[src/rtl/subtractor_serial.sv]
// subtractor_serial: bit-serial two's-complement subtractor, Z = X - Y,
// one bit per clock, LSB first, under a start/done handshake.
// Status flags on completion: sign, zero, borrow, parity (even), overflow.
// Optional build macro SUBTRACTOR_SERIAL_ADD_EN adds an add_sub input
// (1 = add); in add mode the borrow output reports carry-out.
module subtractor_serial #(
  parameter int WIDTH = 16
) (
  input  logic             clk,
  input  logic             rst,
  input  logic             start,
  input  logic [WIDTH-1:0] X,
  input  logic [WIDTH-1:0] Y,
`ifdef SUBTRACTOR_SERIAL_ADD_EN
  input  logic             add_sub,
`endif
  output logic [WIDTH-1:0] Z,
  output logic             busy,
  output logic             done,
  output logic             sign,
  output logic             zero,
  output logic             borrow,
  output logic             parity,
  output logic             overflow
);

  localparam int CW = $clog2(WIDTH) + 1;

  localparam logic [1:0] S_IDLE = 2'd0;
  localparam logic [1:0] S_RUN  = 2'd1;
  localparam logic [1:0] S_DONE = 2'd2;

  logic [1:0]       state_q, state_d;
  logic [CW-1:0]    cnt_q, cnt_d;
  logic [WIDTH-1:0] xs_q, xs_d;
  logic [WIDTH-1:0] ys_q, ys_d;
  logic [WIDTH-1:0] res_q, res_d;
  logic             bin_q, bin_d;
  logic             xm_q, xm_d;
  logic             ym_q, ym_d;
  logic [WIDTH-1:0] z_q, z_d;
  logic             sign_q, sign_d;
  logic             zero_q, zero_d;
  logic             borrow_q, borrow_d;
  logic             parity_q, parity_d;
  logic             ovf_q, ovf_d;

  // Operation mode captured with the operands; constant subtract otherwise.
  logic             op_add;
`ifdef SUBTRACTOR_SERIAL_ADD_EN
  logic             add_q, add_d;
  assign op_add = add_q;
`else
  assign op_add = 1'b0;
`endif

  // Single-bit cell: difference/sum bit and borrow/carry out of the LSB pair.
  logic             bit_a, bit_b, bit_d, bit_cout;
  logic [WIDTH-1:0] res_nxt;
  logic             last_bit;
  logic             zm;

  assign bit_a    = xs_q[0];
  assign bit_b    = ys_q[0];
  assign last_bit = (cnt_q == CW'(WIDTH - 1));
  assign res_nxt  = {bit_d, res_q[WIDTH-1:1]};
  assign zm       = res_nxt[WIDTH-1];

  // Full subtractor (or full adder in add mode) on the current bit pair.
  always_comb begin
    bit_d    = bit_a ^ bit_b ^ bin_q;
    bit_cout = (~bit_a & bit_b) | (~(bit_a ^ bit_b) & bin_q);
    if (op_add)
      bit_cout = (bit_a & bit_b) | (bin_q & (bit_a ^ bit_b));
  end

  // Next-state logic: accept in IDLE/DONE, shift one bit per RUN cycle,
  // publish result and flags on the edge that processes the MSB.
  always_comb begin
    state_d  = state_q;
    cnt_d    = cnt_q;
    xs_d     = xs_q;
    ys_d     = ys_q;
    res_d    = res_q;
    bin_d    = bin_q;
    xm_d     = xm_q;
    ym_d     = ym_q;
    z_d      = z_q;
    sign_d   = sign_q;
    zero_d   = zero_q;
    borrow_d = borrow_q;
    parity_d = parity_q;
    ovf_d    = ovf_q;
`ifdef SUBTRACTOR_SERIAL_ADD_EN
    add_d    = add_q;
`endif
    case (state_q)
      S_RUN: begin
        res_d = res_nxt;
        xs_d  = {1'b0, xs_q[WIDTH-1:1]};
        ys_d  = {1'b0, ys_q[WIDTH-1:1]};
        bin_d = bit_cout;
        cnt_d = cnt_q + CW'(1);
        if (last_bit) begin
          state_d  = S_DONE;
          z_d      = res_nxt;
          sign_d   = zm;
          zero_d   = (res_nxt == '0);
          parity_d = ~(^res_nxt);
          borrow_d = bit_cout;
          if (op_add)
            ovf_d = (xm_q & ym_q & ~zm) | (~xm_q & ~ym_q & zm);
          else
            ovf_d = (xm_q & ~ym_q & ~zm) | (~xm_q & ym_q & zm);
        end
      end
      default: begin
        // IDLE, DONE and the unused encoding all behave as "ready".
        if (start) begin
          state_d = S_RUN;
          xs_d    = X;
          ys_d    = Y;
          xm_d    = X[WIDTH-1];
          ym_d    = Y[WIDTH-1];
          res_d   = '0;
          bin_d   = 1'b0;
          cnt_d   = '0;
`ifdef SUBTRACTOR_SERIAL_ADD_EN
          add_d   = add_sub;
`endif
        end else begin
          state_d = S_IDLE;
        end
      end
    endcase
  end

  // State, datapath and result registers; reset discards any operation.
  always_ff @(posedge clk or posedge rst) begin
    if (rst) begin
      state_q  <= S_IDLE;
      cnt_q    <= '0;
      xs_q     <= '0;
      ys_q     <= '0;
      res_q    <= '0;
      bin_q    <= 1'b0;
      xm_q     <= 1'b0;
      ym_q     <= 1'b0;
      z_q      <= '0;
      sign_q   <= 1'b0;
      zero_q   <= 1'b0;
      borrow_q <= 1'b0;
      parity_q <= 1'b0;
      ovf_q    <= 1'b0;
`ifdef SUBTRACTOR_SERIAL_ADD_EN
      add_q    <= 1'b0;
`endif
    end else begin
      state_q  <= state_d;
      cnt_q    <= cnt_d;
      xs_q     <= xs_d;
      ys_q     <= ys_d;
      res_q    <= res_d;
      bin_q    <= bin_d;
      xm_q     <= xm_d;
      ym_q     <= ym_d;
      z_q      <= z_d;
      sign_q   <= sign_d;
      zero_q   <= zero_d;
      borrow_q <= borrow_d;
      parity_q <= parity_d;
      ovf_q    <= ovf_d;
`ifdef SUBTRACTOR_SERIAL_ADD_EN
      add_q    <= add_d;
`endif
    end
  end

  assign busy     = (state_q == S_RUN);
  assign done     = (state_q == S_DONE);
  assign Z        = z_q;
  assign sign     = sign_q;
  assign zero     = zero_q;
  assign borrow   = borrow_q;
  assign parity   = parity_q;
  assign overflow = ovf_q;

endmodule

[config.mk]
export PLATFORM = ihp-sg13g2
export DESIGN_NAME = subtractor_serial
export DESIGN_NICKNAME = d
export VERILOG_FILES = /design/src/rtl/subtractor_serial.sv
export SDC_FILE = /design/constraint.sdc
export NUM_CORES = 1
export LEC_CHECK = 0
export CORE_MARGIN = 20
export CORE_UTILIZATION = 65
export CTS_BUF_LIST = sg13g2_buf_8 sg13g2_buf_16
export DETAILED_ROUTE_END_ITERATION = 7
export DONT_BUFFER_PORTS = 1
export PLACE_DENSITY_LB_ADDON = 0.3
export SLEW_MARGIN = 20
export SYNTH_ARGS = -nofsm -noshare
export SYNTH_HDL_FRONTEND = slang
export SYNTH_SLANG_ARGS = --single-unit
[constraint.sdc]
create_clock -name clk -period 5 [get_ports clk]
set_clock_uncertainty 0.1 [all_clocks]
set_input_delay 0.5 -clock clk [delete_from_list [all_inputs] [get_ports clk]]
set_output_delay 0.5 -clock clk [all_outputs]
set_load 0.02 [all_outputs]
==> results of run 1 <==
## routing by layer
metal	track usage (%)	up-vias	routed length (um)
Metal5	0	-	0
Metal4	0	0	92
Metal3	11.4	15	4190
Metal2	17.9	1003	5250
Metal1	-	1291	-
## state kept, by name, indices dropped and copies added, names as in the netlist, 2 cells and up
name and count:
Z 16, cnt_q 5, res_q 15, state_q 2, xs_q 16, ys_q 16
## stage by stage
stage | power [W] | setup slack, ns
floorplan | 0.00173 | 2.85
global placement | 0.00181 | 3.48
detailed placement | 0.00184 | 3.43
CTS | 0.00252 | 3.39
global route | 0.00262 | 3.27
finish | 0.00250 | 3.42
## how the worst max path moves through the flow
stage                                 endpoint  slack, ns  cells past startpoint
after CTS                  ys_q[4]$_DFFE_PP0P_       3.39                      8
after global routing      xs_q[11]$_DFFE_PP0P_       3.27                      8
after detailed placement  xs_q[11]$_DFFE_PP0P_       3.43                      8
after global placement    xs_q[11]$_DFFE_PP0P_       3.48                      8
after floorplan               Z[0]$_DFFE_PP0P_       2.85                      1
final                     xs_q[11]$_DFFE_PP0P_       3.42                      8
## logic make-up after synthesis
kind of cell / after synthesis / share of synthesized area [%]
buf+inv: 29 / 3.71
xor+xnor: 18 / 4.05
simple gates: 116 / 15.2
flops: 77 / 58.5
compound gates: 89 / 12.6
mux: 21 / 5.91
## cells in the final DEF, fill, tap and decap left out, drive strengths merged
| cell | Yosys | layout |
|---|---|---|
| dfrbpq | 77 | 77 |
| o21ai | 51 | 51 |
| nand2 | 50 | 50 |
| buf | 23 | 45 |
| a21oi | 35 | 35 |
| nor2b | 32 | 32 |
| mux2 | 21 | 21 |
| nand2b | 18 | 18 |
| xnor2 | 15 | 15 |
| inv | 6 | 9 |
| nor2 | 6 | 6 |
| nor4 | 5 | 5 |
| xor2 | 3 | 3 |
| nand3b | 2 | 2 |
| nand3 | 2 | 2 |
| a22oi | 2 | 2 |
| a21o | 1 | 1 |
| nand4 | 1 | 1 |
## cell type report
type	count	area, um^2
clock buffers	17	749
repair buffers	28	203
flip-flops and latches	77	3770
inverters	6	32.7
fillers	341	2180
multi-input cells	244	2440
clock inverters	3	16.3
## worst min-delay path, cell delays in order (launching register included)
cell and delay, ns:
dfrbpq_1 0.18, nand2_1 0.04, o21ai_1 0.04
## power groups by stage
stage / combinational (W) / sequential, W / clock [W]
after floorplan: 0.000427 / 0.00130 / 0
after global placement: 0.000468 / 0.00134 / 0
after detailed placement: 0.000488 / 0.00135 / 0
after CTS: 0.000494 / 0.00135 / 0.000677
after global routing: 0.000551 / 0.00137 / 0.000701
final: 0.000496 / 0.00134 / 0.000669
==> run summary, run 1 <==
syn avg cell area - 18.4 um^2
crit path from - state_q[1]$_DFFE_PP0P_
top_reg_cell synth - dfrbpq_1
max-fanout violation count - 1
Seq pwr share - 53.5%
share of cells above drive strength 1 - 4.80%
P_leak - 197 nW
Initial DRC Count - 90
Reg2Reg Depth - 8
FF-to-FF End - xs_q[11]$_DFFE_PP0P_
hpwl dp - 6910 um
Clock Tree Buf Depth - 2
family with the most delay on the worst path - buffers and inverters
WP data arrival - 1.63 ns
# H-tree levels - 4
#FFs+latches synth - 77
dominant cell type by area after synthesis - dfrbpq_1
initial antenna violation count - 0
non-filler cells in the finished layout - 375
Max Cap Viol - 0
PortBufs - 0
Fin. Hold Viols - 0
Tightest Pin Transition - 0.304 ns
CTS tree - built
DP Area - 0.00644 mm^2
gr usage total - 7.12%
Synth area leaders - dfrbpq_1 58%, o21ai_1 7.2%, mux2_1 5.9%
Fmax achieved - 632 MHz
post-route minimum period - 1.58 ns
final worst path period share - 31.7%
status - finished with violations
Synth top area share - 58.5%
RSZ-0062 raised after global routing - false
Hold WC Path Type - register to register
nets@finish - 409
DR vias - 2309
Worst R2R Setup Slack - 3.42 ns
ANT cells - 0
post-CTS resize count - 0
WS Path Type - register to register
net switching power - 0.000601 W
Buffers & Inverters on Critical Path - 5
Skew-Pair Late Insertion Delay - 0.29 ns
Routed WL per cell - 25.4 um
Initial Util - 68.7%
Hold Startpoint - xs_q[3]$_DFFE_PP0P_
core region area - 0.00939 mm^2
Die H - 140 um
Clk pwr share - 26.7%
Worst path slowest cell - buf_1
worst vdd ir - 5200 uV
first-pass GRT wire length - 15400 um
synth unique cells - 21
GRT Residual Overflow - 0
crit-path cells - nand2b_1 -> inv_1 -> buf_1 -> buf_1 -> buf_1 -> buf_1 -> nand2_1 -> o21ai_1
setup_tns - 0 ns
Post-Syn Area - 0.00645 mm^2
row count - 25
Reg clk slew, reported paths - 0.03 ns
top cells by count, synth - 77 x dfrbpq_1, 51 x o21ai_1, 50 x nand2_1, 35 x a21oi_1, 32 x nor2b_1
antenna-violating nets left - 0
Seq/Total Area, Yosys - 58.5%
post-synth net total - 385
max-slew violations - 0
crit end category - register
Syn-to-layout area delta - 11.8%
Hold WS - 0.177 ns
drt pass-1 iters - 4
number of global-route vias before repair - 2386
Net Sw Frac - 24.0%
Worst Hold Path EP - xs_q[2]$_DFFE_PP0P_
Cell Pwr Density - 347 mW/mm^2
number of hold buffers added after cts - 0
critical path fanouts, max - 8
DRC viols - 0
r2r startpoint - state_q[1]$_DFFE_PP0P_
P_int - 0.00190 W
GPL Wtd Cong - 0.513
Post-CTS Setup Inserts - 0
combinational share of power - 19.8%
final core occ - 76.8%
worst hold path cell count - 2
Ports - 58
failing checks - fanout limit
count leader, synth - dfrbpq_1
Synth warnings - 1
cell area after layout - 0.00721 mm^2
n_taps - 0
Die Area - 0.0195 mm^2
DP Cell Count - 355
startpoint types - register
Die Width - 140 um
Worst EP required - 5.05 ns
Inserted Clock Buffers - 17
CTS root buf - buf_8
vias per inst - 6.16
slowest stage delay, CP - 0.23 ns
largest net degree at the start of global routing - 83
Synth Instances - 350
routed wire length - 9530 um
Crit path top cell by count - buf_1
Num Clock Sinks - 77
Slew headroom - 87.9%
endpoints failing setup - 0
Note: power is estimated with default switching activity, not from simulation.
==> run 2: changes to the inputs <==
--- a/config.mk
+++ b/config.mk
@@ -6,7 +6,7 @@
 export NUM_CORES = 1
 export LEC_CHECK = 0
 export CORE_MARGIN = 20
-export CORE_UTILIZATION = 65
+export CORE_UTILIZATION = 55
 export CTS_BUF_LIST = sg13g2_buf_8 sg13g2_buf_16
 export DETAILED_ROUTE_END_ITERATION = 7
 export DONT_BUFFER_PORTS = 1
==> constraint.sdc (replaced) <==
create_clock -name clk -period 1.4 [get_ports clk]
set_clock_uncertainty 0.1 [all_clocks]
set_input_delay 0.14 -clock clk [delete_from_list [all_inputs] [get_ports clk]]
set_output_delay 0.14 -clock clk [all_outputs]
set_load 0.02 [all_outputs]
==> run 2 against run 1 <==
Compared with the run above: the flow still finishes with violations (fanout limit); largest power group unchanged; first-iteration DRC count rose by 98%; largest cell class unchanged; routed wire length rose by 30%; cell area rose by 17%; critical path type is now primary input to register; sequential power rose to 3.6 times the previous value.
==> run summary, run 2 (synthesized netlist as in run 1, its figures left out) <==
status - finished with violations
failing checks - fanout limit
PortBufs - 0 (unchanged)
r2r startpoint - state_q[1]$_DFFE_PP0P_
share of cells above drive strength 1 - 5.49% (+0.69 points)
CTS root buf - buf_8
number of global-route vias before repair - 2828 (+19%)
Worst EP required - 1.47 ns (-3.58 ns)
Routed WL per cell - 27.2 um (+6.9%)
n_taps - 0 (unchanged)
drt pass-1 iters - 4 (unchanged)
Cell Pwr Density - 1110 mW/mm^2 (+220%)
Clock Tree Buf Depth - 2 (unchanged)
Syn-to-layout area delta - 30.5%
Tightest Pin Transition - 0.245 ns (-0.0595 ns)
setup_tns - 0 ns (unchanged)
Die H - 148 um (+6.2%)
Ports - 58 (unchanged)
Skew-Pair Late Insertion Delay - 0.29 ns (about the same)
commonest non-fill, non-tap cells in the layout - 77 x dfrbpq_1, 65 x dlygate4sd3_1, 51 x o21ai_1
nets@finish - 489 (+20%)
Max Used Layer - Metal5
largest net degree at the start of global routing - 57 (-31%)
Post-CTS Setup Inserts - 0 (unchanged)
antenna-violating nets left - 0 (unchanged)
WP data arrival - 1.38 ns (-0.25 ns)
first-pass GRT wire length - 19400 um (+26%)
FF-to-FF End - xs_q[15]$_DFFE_PP0P_
CTS tree - built
RSZ-0062 raised after global routing - false
wl on Metal2 - 7160 um (+36%)
final worst path period share - 93.3%
Fmax achieved - 765 MHz
routed wire length - 12400 um (+30%)
Reg2Reg Depth - 6 (-2)
critical path fanouts, max - 2 (-6)
P_leak - 250 nW (+27%)
final core occ - 76.4% (-0.43 points)
startpoint types - primary input
DR vias - 2836 (+23%)
GPL Wtd Cong - 0.513 (about the same)
max-slew violations - 0 (unchanged)
fillers - 388 (+14%)
Hold WC Path Type - register to register
Slew headroom - 90.2% (+2.4 points)
most common cell after layout, fill and taps aside - dfrbpq_1
max-fanout violation count - 1 (unchanged)
# H-tree levels - 4 (unchanged)
endpoints failing setup - 0 (unchanged)
Num Clock Sinks - 77 (unchanged)
Inserted Clock Buffers - 17 (unchanged)
post-route minimum period - 1.31 ns
initial antenna violation count - 0 (unchanged)
DR WL Metal3 - 4930 um (+18%)
row count - 27 (+8.0%)
DRC viols - 0 (unchanged)
WS Path Type - primary input to register
worst hold path cell count - 2 (unchanged)
Initial Util - 58.5% (-10 points)
gr usage total - 8.04% (+0.92 points)
GRT Residual Overflow - 0 (unchanged)
Initial DRC Count - 178 (+98%)
vias per inst - 6.23 (+1.2%)
hpwl dp - 7430 um (+7.6%)
Final Power - 0.00936 W (+270%)
Die Width - 148 um (+6.2%)
core region area - 0.0110 mm^2 (+17%)
Die Area - 0.0220 mm^2 (+13%)
ANT cells - 0 (unchanged)
Fin. Hold Viols - 0 (unchanged)
Worst R2R Setup Slack - 0.10 ns (-3.32 ns)
Hold Startpoint - ys_q[1]$_DFFE_PP0P_
Max Cap Viol - 0 (unchanged)
Worst Hold Path EP - ys_q[0]$_DFFE_PP0P_
worst vdd ir - 11300 uV (+120%)
Reg clk slew, reported paths - 0.03 ns (about the same)
crit end category - register
Metal4 Wirelength - 260 um (+180%)
[run 2: changes by cell type in the layout (fill, tap and decap cells not counted)]
cell           change
dlygate4sd3_1     +65
buf_1             +10
buf_2              +3
buf_4              +1
buf_8              +1
inv_1              -1
inv_2              +1
nand2b_1           -1
nand2b_2           +1
[run 2: metal layers]
| metal | track usage (%) | vias to the layer above |
|---|---|---|
| Metal1 | - | 1451 |
| Metal2 | 22.5 | 1330 |
| Metal3 | 11.1 | 52 |
| Metal4 | 0 | 3 |
| Metal5 | 0 | - |
[run 2: timing repair]
item                                    CTS  global route
hold buffers                             65             1
gates resized for setup                   0             3
endpoints found under the setup margin    0             3
endpoints found under the hold margin    53             1
[run 2: cell type report]
cell class              instances  area (um^2)  share of cell area (%)
inverters                       6         34.5                   0.410
repair buffers                108         1400                    16.7
clock buffers                  17          749                    8.90
multi-input cells             244         2440                    29.0
flip-flops and latches         77         3770                    44.8
clock inverters                 3         16.3                   0.194
[run 2: critical path, stage by stage]
cell           delay, ns
dlygate4sd3_1       0.37
nand2_1             0.05
dlygate4sd3_1       0.38
a21oi_1             0.06
dlygate4sd3_1       0.37
[run 2: worst max-delay path by stage]
stage | startpoint | end | slack, ns | cells after the start
CTS | state_q[1]$_DFFE_PP0P_ | busy | 0.05 | 4
global placement | state_q[1]$_DFFE_PP0P_ | overflow$_DFFE_PP0P_ | 0.20 | 6
floorplan | state_q[1]$_DFFE_PP0P_ | Z[10]$_DFFE_PP0P_ | 0.20 | 5
finish | X[15] | xs_q[15]$_DFFE_PP0P_ | 0.09 | 5
global route | state_q[1]$_DFFE_PP0P_ | busy | 0.01 | 4
detailed placement | cnt_q[2]$_DFFE_PP0P_ | Z[8]$_DFFE_PP0P_ | 0.17 | 4
[run 2: where the power goes]
part           internal, W  total (W)  switching (W)
Clock              0.00171    0.00241       0.000699
Combinational      0.00115    0.00215        0.00100
Sequential         0.00420    0.00480       0.000593
Total              0.00707    0.00936        0.00229
[run 2: metrics by stage]
stage | cells | hold slack [ns] | worst slack, ns | cell area (um^2)
5_1_grt | 455 | 0.202 | 0.0109 | 8420
2_1_floorplan | 350 | 0.150 | 0.201 | 6450
3_3_place_gp | 366 | 0.154 | 0.204 | 6550
3_5_place_dp | 366 | 0.161 | 0.174 | 6550
4_1_cts | 451 | 0.179 | 0.0479 | 8380
6_report | 455 | 0.186 | 0.0934 | 8420
